==> src/rtl/seg7_pattern_decoder.sv <==
// seg7_pattern_decoder: samples 7-segment lines, debounces them and decodes the glyph back to a hex digit.
// Define SEG7_DEC_SEQCHK_EN to add the o_seq_err digit-sequence checker.
module seg7_pattern_decoder #(
    parameter int STABLE_CYCLES = 4,
    parameter int ACTIVE_LOW    = 0,
    parameter int COUNT_W       = 16
) (
    input  logic               i_clk,
    input  logic               i_rst,
    input  logic [6:0]         i_seg,
    input  logic               i_clr,
    output logic [3:0]         o_digit,
    output logic               o_valid,
    output logic               o_blank,
    output logic               o_invalid,
    output logic               o_locked,
    output logic [COUNT_W-1:0] o_change_cnt,
    output logic [COUNT_W-1:0] o_err_cnt
`ifdef SEG7_DEC_SEQCHK_EN
    ,
    output logic               o_seq_err
`endif
);

    // state    | meaning
    // UNLOCKED | waiting for the synchronised pattern to hold steady
    // ACCEPT   | pattern just taken; o_valid pulse visible this cycle
    // LOCKED   | input still matches the accepted pattern
    typedef enum logic [1:0] {
        UNLOCKED = 2'd0,
        ACCEPT   = 2'd1,
        LOCKED   = 2'd2
    } state_t;

    localparam logic [7:0]         CNT_MAX = 8'(STABLE_CYCLES - 1);
    localparam logic [COUNT_W-1:0] CNT_SAT = '1;

    state_t     state, state_nxt;
    logic [6:0] sync1, sync2, s, s_prev, acc_pat;
    logic [7:0] cnt;
    logic       last_digit;
    logic       dec_hit;
    logic [3:0] dec_digit;
    logic       is_blank, is_inv;
    logic       do_accept, new_valid, err_inc;

    assign s = (ACTIVE_LOW != 0) ? ~sync2 : sync2;

    always_ff @(posedge i_clk or posedge i_rst) begin
        if (i_rst) begin
            sync1  <= '0;
            sync2  <= '0;
            s_prev <= '0;
            cnt    <= '0;
        end else begin
            sync1  <= i_seg;
            sync2  <= sync1;
            s_prev <= s;
            if (s != s_prev)
                cnt <= '0;
            else if (cnt != CNT_MAX)
                cnt <= cnt + 8'd1;
        end
    end

    always_comb begin
        dec_hit   = 1'b1;
        dec_digit = 4'h0;
        case (s)
            7'h7E:   dec_digit = 4'h0;
            7'h30:   dec_digit = 4'h1;
            7'h6D:   dec_digit = 4'h2;
            7'h79:   dec_digit = 4'h3;
            7'h33:   dec_digit = 4'h4;
            7'h5B:   dec_digit = 4'h5;
            7'h5F:   dec_digit = 4'h6;
            7'h70:   dec_digit = 4'h7;
            7'h7F:   dec_digit = 4'h8;
            7'h7B:   dec_digit = 4'h9;
            7'h77:   dec_digit = 4'hA;
            7'h1F:   dec_digit = 4'hB;
            7'h4E:   dec_digit = 4'hC;
            7'h3D:   dec_digit = 4'hD;
            7'h4F:   dec_digit = 4'hE;
            7'h47:   dec_digit = 4'hF;
            default: dec_hit   = 1'b0;
        endcase
    end

    assign is_blank = (s == 7'h00);
    assign is_inv   = !dec_hit && !is_blank;

    always_comb begin
        state_nxt = state;
        do_accept = 1'b0;
        case (state)
            UNLOCKED: begin
                if ((s == s_prev) && (cnt == CNT_MAX)) begin
                    state_nxt = ACCEPT;
                    do_accept = 1'b1;
                end
            end
            ACCEPT:  state_nxt = LOCKED;
            LOCKED: begin
                if (s != acc_pat)
                    state_nxt = UNLOCKED;
            end
            default: state_nxt = UNLOCKED;
        endcase
    end

    // A repeat of the shown digit only counts as new if a blank/invalid came in between
    assign new_valid = do_accept && dec_hit && ((dec_digit != o_digit) || !last_digit);
    assign o_locked  = (state == LOCKED);

`ifdef SEG7_DEC_SEQCHK_EN
    logic seq_have_prev, seq_bad;

    assign seq_bad = new_valid && seq_have_prev && (dec_digit != o_digit + 4'd1);
    assign err_inc = (do_accept && is_inv) || seq_bad;

    always_ff @(posedge i_clk or posedge i_rst) begin
        if (i_rst) begin
            seq_have_prev <= 1'b0;
            o_seq_err     <= 1'b0;
        end else if (i_clr) begin
            seq_have_prev <= 1'b0;
            o_seq_err     <= 1'b0;
        end else if (new_valid) begin
            seq_have_prev <= 1'b1;
            if (seq_bad)
                o_seq_err <= 1'b1;
        end
    end
`else
    assign err_inc = do_accept && is_inv;
`endif

    always_ff @(posedge i_clk or posedge i_rst) begin
        if (i_rst) begin
            state      <= UNLOCKED;
            acc_pat    <= '0;
            last_digit <= 1'b0;
            o_digit    <= '0;
            o_valid    <= 1'b0;
            o_blank    <= 1'b0;
            o_invalid  <= 1'b0;
        end else begin
            state   <= state_nxt;
            o_valid <= new_valid;
            if (do_accept) begin
                acc_pat    <= s;
                last_digit <= dec_hit;
                o_blank    <= is_blank;
                o_invalid  <= is_inv;
                if (dec_hit)
                    o_digit <= dec_digit;
            end
        end
    end

    always_ff @(posedge i_clk or posedge i_rst) begin
        if (i_rst) begin
            o_change_cnt <= '0;
            o_err_cnt    <= '0;
        end else if (i_clr) begin
            o_change_cnt <= '0;
            o_err_cnt    <= '0;
        end else begin
            if (new_valid && (o_change_cnt != CNT_SAT))
                o_change_cnt <= o_change_cnt + COUNT_W'(1);
            if (err_inc && (o_err_cnt != CNT_SAT))
                o_err_cnt <= o_err_cnt + COUNT_W'(1);
        end
    end

endmodule

==> config.mk <==
export PLATFORM = asap7
export DESIGN_NAME = seg7_pattern_decoder
export DESIGN_NICKNAME = d
export VERILOG_FILES = /design/src/rtl/seg7_pattern_decoder.sv
export SDC_FILE = /design/constraint.sdc
export NUM_CORES = 1
export LEC_CHECK = 0
export BUFFER_PORTS_ARGS = -buffer_cell BUFx2_ASAP7_75t_R
export CAP_MARGIN = 20
export CELL_PAD_IN_SITES_DETAIL_PLACEMENT = 0
export CELL_PAD_IN_SITES_GLOBAL_PLACEMENT = 2
export CORE_MARGIN = 1.5
export CORE_UTILIZATION = 37
export CORNER = BC
export DETAILED_ROUTE_END_ITERATION = 16
export PLACE_DENSITY_LB_ADDON = 0.1
export SKIP_CTS_REPAIR_TIMING = 1
export SLEW_MARGIN = 40
export SYNTH_ARGS = -nofsm -noshare
export SYNTH_HDL_FRONTEND = slang
export SYNTH_SLANG_ARGS = --single-unit
==> constraint.sdc <==
# times in ps, capacitances in fF
create_clock -name i_clk -period 290 [get_ports i_clk]
set_input_delay 14.5 -clock i_clk [delete_from_list [all_inputs] [get_ports i_clk]]
set_output_delay 14.5 -clock i_clk [all_outputs]
set_load 1 [all_outputs]
Word-level counts from Yosys, hierarchy flattened. Cells that the tools add are included.

Mux-type cells: 13. Reduce and logical (&&, ||, !) cells: 19. Add/sub/neg operators: 3. Eq/ne operators: 28.

Operators with widths (count): 7-bit == test (second input constant) (12); 16-bit 2-to-1 mux (4); 4-bit one-hot mux with 15 select lines (1); 16-bit by 1-bit adder with 16-bit output (second input constant) (2); 16-bit != test (second input constant) (2); 7-bit by 6-bit == test with 1-bit output (second input constant) (3); 8-bit 2-to-1 mux (2); 16-bit OR reduction (1); 7-bit != test (2); 8-bit by 1-bit adder with 8-bit output (second input constant) (1); 8-bit by 2-bit == test with 1-bit output (second input constant) (1); 8-bit by 2-bit != test with 1-bit output (second input constant) (1); 7-bit by 5-bit == test with 1-bit output (second input constant) (1); 7-bit == test (1); 1-bit logical AND (7); 7-bit logical NOT (1); 2-bit one-hot mux with 3 select lines (1); 2-bit nonzero test (3); 2-bit 2-to-1 mux (2); 4-bit != test (1); 2-bit AND reduction (2); 1-bit logical NOT (3); 1-bit 2-to-1 mux (3); 2-bit by 1-bit == test with 1-bit output (second input constant) (1); 5 further kinds (5).

Input port bits: 10. Bits in registers: 78. Output and inout port bits: 40.

Depth between registers and ports, before layout. Gate-level depths: netlist of the first run.

Word-level depth: 9. Mapped depth: 12. Depth with buffers taken out: 10.

Least setup slack after synthesis of the first run. OpenSTA, ideal clock, no wires.

Path type: register -> register. Start point: reg sync2[5] (netlist: s[5]). End point: reg o_err_cnt[10]. Required time: 275.2 ps. Setup time: 14.8 ps. Slack: 0.0 ps. Arrival time: 275.3 ps. Stages on the path, launching flop included: 11. Path through: DFFASRHQNx1 -> BUFx3 -> AND5x1 -> AOI221x1 -> AND4x1 -> BUFx6f -> AND3x4 -> BUFx6f -> AND3x2 -> AO21x1 -> AND3x2.

Cells in the longest elaborated chain, start to end: 8. Elaborated cells between the ends (all ways): 29.

RTL lines: start: declaration (RTL line 39) `logic [6:0] sync1, sync2, s, s_prev, acc_pat;`; start signal: assignment (RTL line 57) `sync2 <= sync1;`; 7-bit == test, or another cell as far along (RTL line 69) `case (s)`; 16-bit OR reduction (no line); 1-bit 2-to-1 mux (RTL line 69); 1-bit logical NOT (RTL line 91) `assign is_inv = !dec_hit && !is_blank;`; 1-bit logical AND (RTL line 91); 1-bit logical AND (*) (RTL line 136) `assign err_inc = do_accept && is_inv;`; 1-bit logical AND (*) (RTL line 172) `if (err_inc && (o_err_cnt != CNT_SAT))`; 2-bit nonzero test (no line) (*); end signal: assignment (RTL line 173) `o_err_cnt <= o_err_cnt + COUNT_W'(1);`; end: declaration (RTL line 18) `output logic [COUNT_W-1:0] o_err_cnt`.

Every way passes the cells marked *; elsewhere a longest branch is shown, timed or not. A chain may end at the register's enable or synchronous reset.

Worst setup path after layout of the first run.
Start point: reg sync2[2] (netlist: s[2]). End point: reg o_change_cnt[5].

Cells in the longest elaborated chain, start to end: 8. Elaborated cells between the ends (all ways): 29.

RTL lines: branches (longest 5 deep; another with 4-bit one-hot mux with 15 select lines); 1-bit logical AND (*) (RTL line 113) `assign new_valid = do_accept && dec_hit && ((dec_digit != o_digit) || !last_digit);`; 1-bit logical AND (*) (RTL line 170) `if (new_valid && (o_change_cnt != CNT_SAT))`; 2-bit nonzero test (no line) (*); end signal: assignment (RTL line 171) `o_change_cnt <= o_change_cnt + COUNT_W'(1);`; end: declaration (RTL line 17) `output logic [COUNT_W-1:0] o_change_cnt,`.

Mark *: on every way between the ends.

==> results of run 1 <==
[report_power, final]
group          leakage (nW)  internal [mW]  switching [mW]
sequential             8.15          0.249         0.00375
clock                  1.50          0.133           0.159
combinational          33.4         0.0373          0.0463
total                  43.1          0.419           0.209
[tightest hold or removal path, stage by stage]
cell and delay (ps):
BUFx2 11, BUFx2 13, INVx2 5, BUFx6f 31
[through the flow]
step / util / TNS, ps / cell area, µm² / std cells
floorplan: - / 0 / 67.14 / 505
global placement: 0.4405 / 0 / 74.61 / 663
detailed placement: 0.4405 / 0 / 74.61 / 663
CTS: 0.4527 / -1.712 / 76.66 / 679
global route: 0.4736 / -18.35 / 80.20 / 720
finish: 0.4736 / 0 / 80.20 / 720
[layout make-up]
| class | count | area share |
|---|---|---|
| tap | 96 | 0.03490 |
| sequential | 78 | 0.3687 |
| inverter | 69 | 0.03908 |
| multi-input combinational | 262 | 0.3668 |
| clock buffer | 11 | 0.01727 |
| timing repair buffer | 121 | 0.1223 |
| tie | 78 | 0.04254 |
| clock inverter | 5 | 0.008362 |
[placed cells by master, fill, tap and decap left out, types with 12 or more instances in the layout]
master	n
BUFx2	81
DFFASRHQNx1	78
TIEHIx1	78
INVx1	61
BUFx3	33
NAND2x1	27
XNOR2x2	25
AO21x1	21
OA21x2	19
OR3x1	17
AND3x1	17
OR4x1	17
NOR2x1	13
AND2x2	12
AND4x1	12
AND3x2	12
[per-layer routing]
metal  track usage  part of all wire
M2          0.1407              0.43
M3          0.1087              0.47
M4         0.01853             0.065
M5         0.02056             0.029
M6               0                 0
M7               0                 0
[final timing paths]
path | to | from
worst max-delay path | o_change_cnt[5] | s[2]
worst min-delay path | sync1[4] | i_rst
worst max register to register | o_change_cnt[5] | s[2]
worst min register to register | s[5] | sync1[5]
max in group asynchronous | o_change_cnt[8] | i_rst
min in group i_clk | o_change_cnt[2] | i_clr
[registers in the layout (all words and copies together), names as in the netlist]
register / count
o_digit: 4
cnt: 8
acc_pat: 7
sync1: 7
o_blank: 1
o_invalid: 1
s_prev: 7
o_valid: 1
s: 7
state: 2
o_err_cnt: 16
last_digit: 1
o_change_cnt: 16
[cell families after synthesis]
kind of cell / count (synthesis)
AND/OR/NAND/NOR: 168
XOR/XNOR: 29
other: 1
AO/OA/AOI/OAI: 64
buffers and inverters: 88
flip-flops: 78
==> reports/summary.txt, run 1 <==
Worst Path Buf+Inv: 3
initial core utilization: 0.3766
drt initial violations: 94
Hold Slack: -1.495 ps
crit start category: flip-flop
M2 WL: 559 µm
CP max-delay cell: DFFASRHQNx1
Slew HR: 0.6062
Min Clock Period, post-route: 286.5 ps
GRT Residual Overflow: 0
via count: 4551
failing checks: negative hold slack
Pre-antenna DRT Iters: 4
RSZ-0062 raised after global routing: true
Worst Path Arrival: 323 ps
Post-synth top cells: 78 x DFFASRHQNx1, 62 x INVx1, 28 x NAND2x1
Syn Area/Cell: 0.1490 µm²
max frequency: 3490 MHz
Worst-Margin Slew: 126.0 ps
Core Area: 169.4 µm²
routed wl M3: 610 µm
CTS root buf: BUFx4
compound-gate portion of the synthesized area: 0.1134
TritonCTS clock tree: built
worst-case reg-to-reg path depth: 11
Max Root-Sink Buffers: 2
HPWL Detailed: 918.4 µm
Hold Vio Cnt, Final: 5
area delta synth->final: 25.77%
CTS buffer count: 9
Leakage: 43.06 nW
final worst slack: 3.503 ps
Max Slew Vio Count: 0
Max-cap violations: 0
Seq/Total Area, Yosys: 0.4636
largest net degree at the start of global routing: 79
total wire length: 1293 µm
GP Congestion: 0.5350
CTS sink cnt: 78
Tcrit/Tclk final: 0.9879
Overall Global Routing Usage: 0.05877
# H-tree levels: 3
xor/xnor share of the synthesized area: 0.07362
Yosys top cell by area: DFFASRHQNx1
first-pass GRT wire length: 1977 µm
cell area after synthesis: 63.77 µm²
Multi-input gate area: 29.42 µm²
die height: 16.13 µm
Levels on crit path: 11
# diodes: 0
Via density: 6.321
Seq cells post-synth: 78
layout cell share with drive strength beyond 1: 0.3974
worst-path maximum fanout: 22
kind of critical path: flip-flop to flip-flop
remaining antenna violation count: 0
Synth top area share: 0.4636
Layout Nets: 629
Place WS: 2.476 ps
fill cell count: 920
critical path's top delay family: simple AND/OR/NAND/NOR gates
Buffers on Ports: 49
post-synthesis adder-cell area fraction: 0
Worst Setup End Kind: flip-flop
wire length on M4: 84 µm
Register Area: 29.57 µm²
Async SR Flop Fraction: 1.000
Crit path largest cell delay: 53 ps
status: finished, violations left
simple-gate share of the synthesized area: 0.2663
crit path cell chain: BUFx6f, BUFx3, XNOR2x2, OR3x1, AO21x1, AND3x2, XNOR2x2, OR4x1, BUFx6f, NAND2x1, AND3x2
number of global-route vias before repair: 3933
largest family of logic cells by synthesized area: simple AND/OR/NAND/NOR gates
Mapped Cells: 428
die area: 260.1 µm²
cell with the most instances after synthesis: DFFASRHQNx1
Primary FF master, synth: DFFASRHQNx1
total power: 0.6279 mW
Setup Viol. Count Final: 0
Wirelength per Cell: 1.796 µm
flop-to-flop setup slack: 4 ps
top post-synthesis cells by area: DFFASRHQNx1 46%, XNOR2x2 6.3%, INVx1 4.3%, NAND2x1 3.8%, OA21x2 3.0%
worst endpoint required time: 326 ps
hold crit path type: primary input to async pin
clk_skew: 3.478 ps
YS warnings: 1
DIE WIDTH: 16.13 µm
Pwr Density: 7829 nW/µm²
synth unique cells: 42
row count: 48
worst-skew pair later-pin latency: 49 ps
io pins: 50
# DRC: 0
Peak VDD IR: 3.261 mV
Worst-path clk slew: 20 ps
No activity file was read; power rests on OpenSTA's default activity.
==> inputs of run 2 (changes only) <==
--- a/config.mk
+++ b/config.mk
@@ -7,13 +7,11 @@
 export LEC_CHECK = 0
 export BUFFER_PORTS_ARGS = -buffer_cell BUFx2_ASAP7_75t_R
 export CAP_MARGIN = 20
-export CELL_PAD_IN_SITES_DETAIL_PLACEMENT = 0
-export CELL_PAD_IN_SITES_GLOBAL_PLACEMENT = 2
 export CORE_MARGIN = 1.5
-export CORE_UTILIZATION = 37
+export CORE_UTILIZATION = 54
 export CORNER = BC
 export DETAILED_ROUTE_END_ITERATION = 16
-export PLACE_DENSITY_LB_ADDON = 0.1
+export PLACE_DENSITY = 0.79
 export SKIP_CTS_REPAIR_TIMING = 1
 export SLEW_MARGIN = 40
 export SYNTH_ARGS = -nofsm -noshare
==> run 2 against run 1 <==
The run still ends with negative hold slack unresolved; global-route usage grew 1.6 points; maximum frequency grew 0.78%; flip-flop and latch count unchanged; via count shrank 1.8%; clock power down 8.6%; sequential share of layout area increased by 1.1 points; cell area shrank 2.9%; critical path type unchanged; largest cell class unchanged; largest power group unchanged; highest routed layer unchanged.
==> reports/summary.txt, run 2 (synthesis gave the netlist of run 1 again) <==
status: finished, violations left
failing checks: negative hold slack
CTS root buf: BUFx4
M2 global-route usage: 0.1695 (+0.02879)
clk_skew: 2.889 ps (-0.5890 ps)
Worst-Margin Slew: 138.4 ps (+12.41 ps)
total power: 0.6010 mW (-4.3%)
total wire length: 1200 µm (-7.2%)
die area: 192.3 µm² (-26%)
Core Area: 114.3 µm² (-33%)
Layout Nets: 617 (-1.9%)
HPWL Detailed: 883.1 µm (-3.8%)
Max Root-Sink Buffers: 2 (unchanged)
worst-skew pair later-pin latency: 47 ps (-2 ps)
Worst Setup End Kind: flip-flop
# H-tree levels: 3 (unchanged)
row count: 39 (-19%)
Setup Viol. Count Final: 0 (unchanged)
Wirelength per Cell: 1.739 µm (-3.2%)
remaining antenna violation count: 0 (unchanged)
CP dominant cell by count: XNOR2x2
io pins: 50 (unchanged)
# DRC: 0 (unchanged)
RSZ-0062 raised after global routing: true
Overall Global Routing Usage: 0.07481 (+0.01604)
Buffers on Ports: 49 (unchanged)
DIE WIDTH: 13.87 µm (-14%)
drt initial violations: 104 (+11%)
grt M3 use: 0.1531 (+0.04441)
Hold Slack: -4.186 ps (-2.692 ps)
die height: 13.87 µm (-14%)
biggest regs: o_change_cnt: 16 flops, o_err_cnt: 16 flops, cnt: 8 flops
first-pass GRT wire length: 1923 µm (-2.7%)
Crit path largest cell delay: 47 ps (-7 ps)
layout cell share with drive strength beyond 1: 0.3824 (-0.01508)
Max-cap violations: 0 (unchanged)
Slew HR: 0.5674 (-0.03878)
Leakage: 41.56 nW (-3.5%)
Via density: 6.478 (+2.5%)
Min Clock Period, post-route: 284.3 ps (-2.217 ps)
Max Slew Vio Count: 0 (unchanged)
worst-path maximum fanout: 11 (-50%)
commonest non-fill, non-tap cell in the layout: BUFx2
crit start category: flip-flop
number of global-route vias before repair: 3983 (+1.3%)
GP Congestion: 0.5373 (+0.43%)
initial core utilization: 0.5580 (+0.1814)
CP max-delay cell: DFFASRHQNx1
max frequency: 3518 MHz (+0.78%)
hold crit path type: primary input to async pin
Peak VDD IR: 2.947 mV (-9.6%)
area delta synth->final: 22.18%
M4 Track Usage GR: 0.02317 (+0.004644)
most frequent cells in the layout: 85 x BUFx2, 78 x DFFASRHQNx1, 78 x TIEHIx1
crit path cell chain: BUFx3, XNOR2x2, OR5x1, AO21x1, AND3x1, XNOR2x2, OR4x1, BUFx6f, NAND2x1, AND3x2
Hold Vio Cnt, Final: 6 (+1)
grt peak-use layer: M2
Worst-path clk slew: 16 ps (-3 ps)
via count: 4470 (-1.8%)
CTS buffer count: 9 (unchanged)
worst endpoint required time: 323 ps (-3 ps)
TritonCTS clock tree: built
DP Area: 73.56 µm² (-1.4%)
kind of critical path: flip-flop to flip-flop
utilization after layout: 0.6817 (+0.2081)
Worst Path Arrival: 317 ps (-6 ps)
largest net degree at the start of global routing: 44 (-44%)
# diodes: 0 (unchanged)
Pre-antenna DRT Iters: 2 (-2)
CTS sink cnt: 78 (unchanged)
final worst slack: 5.720 ps (+2.217 ps)
Pwr Density: 7713 nW/µm² (-1.5%)
Place WS: 7.035 ps (+4.559 ps)
Tcrit/Tclk final: 0.9803 (-0.007644)
Design Area, Final: 77.92 µm² (-2.9%)
GRT Residual Overflow: 0 (unchanged)
## run 2: cell types whose count changed in the layout (fill, tap and decap cells not counted), sizes merged
cell and delta:
BUF -6, INV -4, CKINVDC -1, NOR2 -1
## run 2: path summary, 6_finish.rpt
| path | from | end | slack, ps | cells after the start |
|---|---|---|---|---|
| min | i_rst | sync1[4] | -4 | 2 |
| max in group asynchronous | i_rst | o_digit[3] | 214 | 3 |
| min in group i_clk | i_seg[0] | sync1[0] | 13 | 5 |
| min reg2reg | sync1[1] | s[1] | 30 | 1 |
| max | s[4] | o_change_cnt[6] | 6 | 10 |
| max reg2reg | s[4] | o_change_cnt[6] | 6 | 10 |
## run 2: critical path, delay by kind of cell, from the launching register on
kind	cells	cell delay, ps
DFF	1	46
xor gates and xnor gates	2	47
AOI/OAI and AO/OA	1	15
buffers and inverters	2	41
and+or+nand+nor	5	116
## run 2: layout make-up
type | instances | area (µm²)
multi-input cells | 261 | 28.94
flip-flops and latches | 78 | 29.57
tie cells | 78 | 3.412
clock buffers | 16 | 1.735
inverters | 69 | 3.135
repair buffers | 110 | 8.850
well taps | 78 | 2.274
fillers | 621 | 36.38
## run 2: where the power goes
group / internal [mW] / switching, mW / leakage [nW]
Combinational: 0.0347 / 0.0459 / 32.1
Sequential: 0.250 / 0.00321 / 8.15
Clock: 0.138 / 0.130 / 1.32
Total: 0.422 / 0.179 / 41.6
## run 2: metal layers
layer	up-vias	part of all wire	wire (µm)
M1	1718	-	-
M2	2480	0.37	444
M3	236	0.52	625
M4	36	0.083	99
M5	0	0.025	30
M6	0	0	0
M7	-	0	0
## run 2: through the flow
stage                     setup TNS (ps)  std cells
final                                  0        690
after global routing              -1.613        690
after CTS                              0        655
after detailed placement               0        639
after global placement                 0        639
after floorplan                        0        505
==> inputs of run 3 (changes only) <==
--- a/config.mk
+++ b/config.mk
@@ -8,10 +8,10 @@
 export BUFFER_PORTS_ARGS = -buffer_cell BUFx2_ASAP7_75t_R
 export CAP_MARGIN = 20
 export CORE_MARGIN = 1.5
-export CORE_UTILIZATION = 54
+export CORE_UTILIZATION = 60
 export CORNER = BC
 export DETAILED_ROUTE_END_ITERATION = 16
-export PLACE_DENSITY = 0.79
+export PLACE_DENSITY = 0.82
 export SKIP_CTS_REPAIR_TIMING = 1
 export SLEW_MARGIN = 40
 export SYNTH_ARGS = -nofsm -noshare
==> constraint.sdc (replaced) <==
# times in ps, capacitances in fF
create_clock -name i_clk -period 281 [get_ports i_clk]
set_input_delay 14.05 -clock i_clk [delete_from_list [all_inputs] [get_ports i_clk]]
set_output_delay 14.05 -clock i_clk [all_outputs]
set_load 1 [all_outputs]
==> run 3 against run 2 <==
The run ends with negative setup slack unresolved; non-clock buffer count is 41 higher; critical path depth is 2 higher; global-route usage is 0.86 points higher; sequential share of layout area is 2.2 points lower; largest power group is now sequential cells.
==> reports/summary.txt, run 3 (synthesis gave the netlist of run 1 again) <==
total power: 0.5908 mW (-1.7%)
HPWL Detailed: 936.5 µm (+6.0%)
layout cell share with drive strength beyond 1: 0.4305 (+0.04818)
largest net degree at the start of global routing: 47 (+6.8%)
worst-path maximum fanout: 6 (-5)
kind of critical path: flip-flop to flip-flop
Buffers on Ports: 49 (unchanged)
failing checks: negative setup slack
number of global-route vias before repair: 4218 (+5.9%)
commonest non-fill, non-tap cell in the layout: BUFx2
M2 WL: 418 µm (-5.9%)
Max Root-Sink Buffers: 2 (unchanged)
first-pass GRT wire length: 1965 µm (+2.2%)
worst reg2reg path startpoint: s[3]
worst endpoint required time: 317 ps (-6 ps)
CTS root buf: BUFx2
Worst-path clk slew: 31 ps (+15 ps)
initial core utilization: 0.6222 (+0.06422)
crit start category: flip-flop
# diodes: 0 (unchanged)
Pwr Density: 7135 nW/µm² (-7.5%)
biggest regs: o_change_cnt: 16 flops, o_err_cnt: 16 flops, cnt: 8 flops
Worst-Margin Slew: 147.7 ps (+9.247 ps)
Multi-input gate area: 30.24 µm² (+4.5%)
drt initial violations: 141 (+36%)
Hold Vio Cnt, Final: 0 (-6)
most frequent cells in the layout: 91 x BUFx2, 78 x DFFASRHQNx1, 78 x TIEHIx1
CTS sink cnt: 78 (unchanged)
Layout Nets: 660 (+7.0%)
die height: 13.31 µm (-4.0%)
io pins: 50 (unchanged)
Slew HR: 0.5386 (-0.02890)
Overall Global Routing Usage: 0.08343 (+0.008613)
Max-cap violations: 0 (unchanged)
Peak VDD IR: 3.627 mV (+23%)
Pre-antenna DRT Iters: 4 (+2)
Via density: 6.561 (+1.3%)
CTS buffer count: 9 (unchanged)
clk_skew: 5.009 ps (+2.120 ps)
CP Launch Point: s[3]
hold crit path type: primary input to flip-flop
row count: 37 (-5.1%)
Hold Slack: 5.206 ps (+9.393 ps)
Leakage: 47.52 nW (+14%)
Min Clock Period, post-route: 288.0 ps (+3.675 ps)
worst-skew pair later-pin latency: 49 ps (+2 ps)
remaining antenna violation count: 0 (unchanged)
GRT Residual Overflow: 0 (unchanged)
area delta synth->final: 29.84%
TNS Setup: -47.31 ps (-47.31 ps)
Max Slew Vio Count: 0 (unchanged)
total wire length: 1304 µm (+8.7%)
fill cell count: 468 (-25%)
Place WS: -2.307 ps (-9.342 ps)
die area: 177.1 µm² (-7.9%)
final worst slack: -6.955 ps (-12.68 ps)
# H-tree levels: 3 (unchanged)
DIE WIDTH: 13.31 µm (-4.0%)
status: finished, violations left
RSZ-0062 raised after global routing: true
Worst Setup End Kind: flip-flop
# DRC: 0 (unchanged)
hold path start: i_clr
max frequency: 3473 MHz (-1.3%)
Worst Path Arrival: 324 ps (+7 ps)
Register Area: 29.57 µm² (unchanged)
Core Area: 102.5 µm² (-10%)
GP Congestion: 0.5582 (+3.9%)
via count: 4783 (+7.0%)
TritonCTS clock tree: built
Tcrit/Tclk final: 1.025 (+0.04448)
routed wl M3: 703 µm (+12%)
wire length on M4: 144 µm (+45%)
Setup Viol. Count Final: 11 (+11)
Wirelength per Cell: 1.789 µm (+2.9%)
==> run 3: power by group <==
part / switching, mW / internal [mW]
Combinational: 0.0510 / 0.0450
Sequential: 0.00393 / 0.257
Clock: 0.160 / 0.0746
==> run 3: worst paths after layout <==
path / end / slack [ps] / cells after the start
max in group asynchronous: o_change_cnt[2] / 190 / 4
min in group asynchronous: o_err_cnt[10] / 6 / 3
min: o_change_cnt[15] / 5 / 4
min reg2reg: s[1] / 28 / 1
max: o_change_cnt[13] / -7 / 12
max reg2reg: o_change_cnt[13] / -7 / 12
==> run 3: layout make-up <==
cell class / count / share of cell area
clock buffer: 10 / 0.01004
clock inverter: 6 / 0.006515
inverter: 69 / 0.03821
multi-input combinational: 263 / 0.3652
sequential: 78 / 0.3571
tap: 74 / 0.02606
tie: 78 / 0.04120
timing repair buffer: 151 / 0.1557
==> run 3: per-layer routing <==
| metal | part of all wire | track usage |
|---|---|---|
| M6 | 0 | 0 |
| M3 | 0.54 | 0.1742 |
| M2 | 0.32 | 0.1798 |
| M4 | 0.11 | 0.02507 |
| M7 | 0 | 0 |
| M5 | 0.029 | 0.02849 |
==> run 3: critical path: stages, from the launching register on <==
cell	delay, ps
DFFASRHQNx1	60
BUFx3	25
NOR2x2	9
AND3x4	20
AOI221x1	16
BUFx3	21
BUFx6f	14
INVx3	4
OA31x2	20
OR4x1	19
BUFx3	20
AND5x1	30
OR3x1	14
==> run 3: stage by stage <==
step,cell area (µm²),util,cells
6_report,82.80,0.8078,729
5_1_grt,82.80,0.8078,729
4_1_cts,78.18,0.7627,679
3_5_place_dp,76.81,0.7494,663
3_3_place_gp,76.81,0.7494,663
2_1_floorplan,67.77,-,505
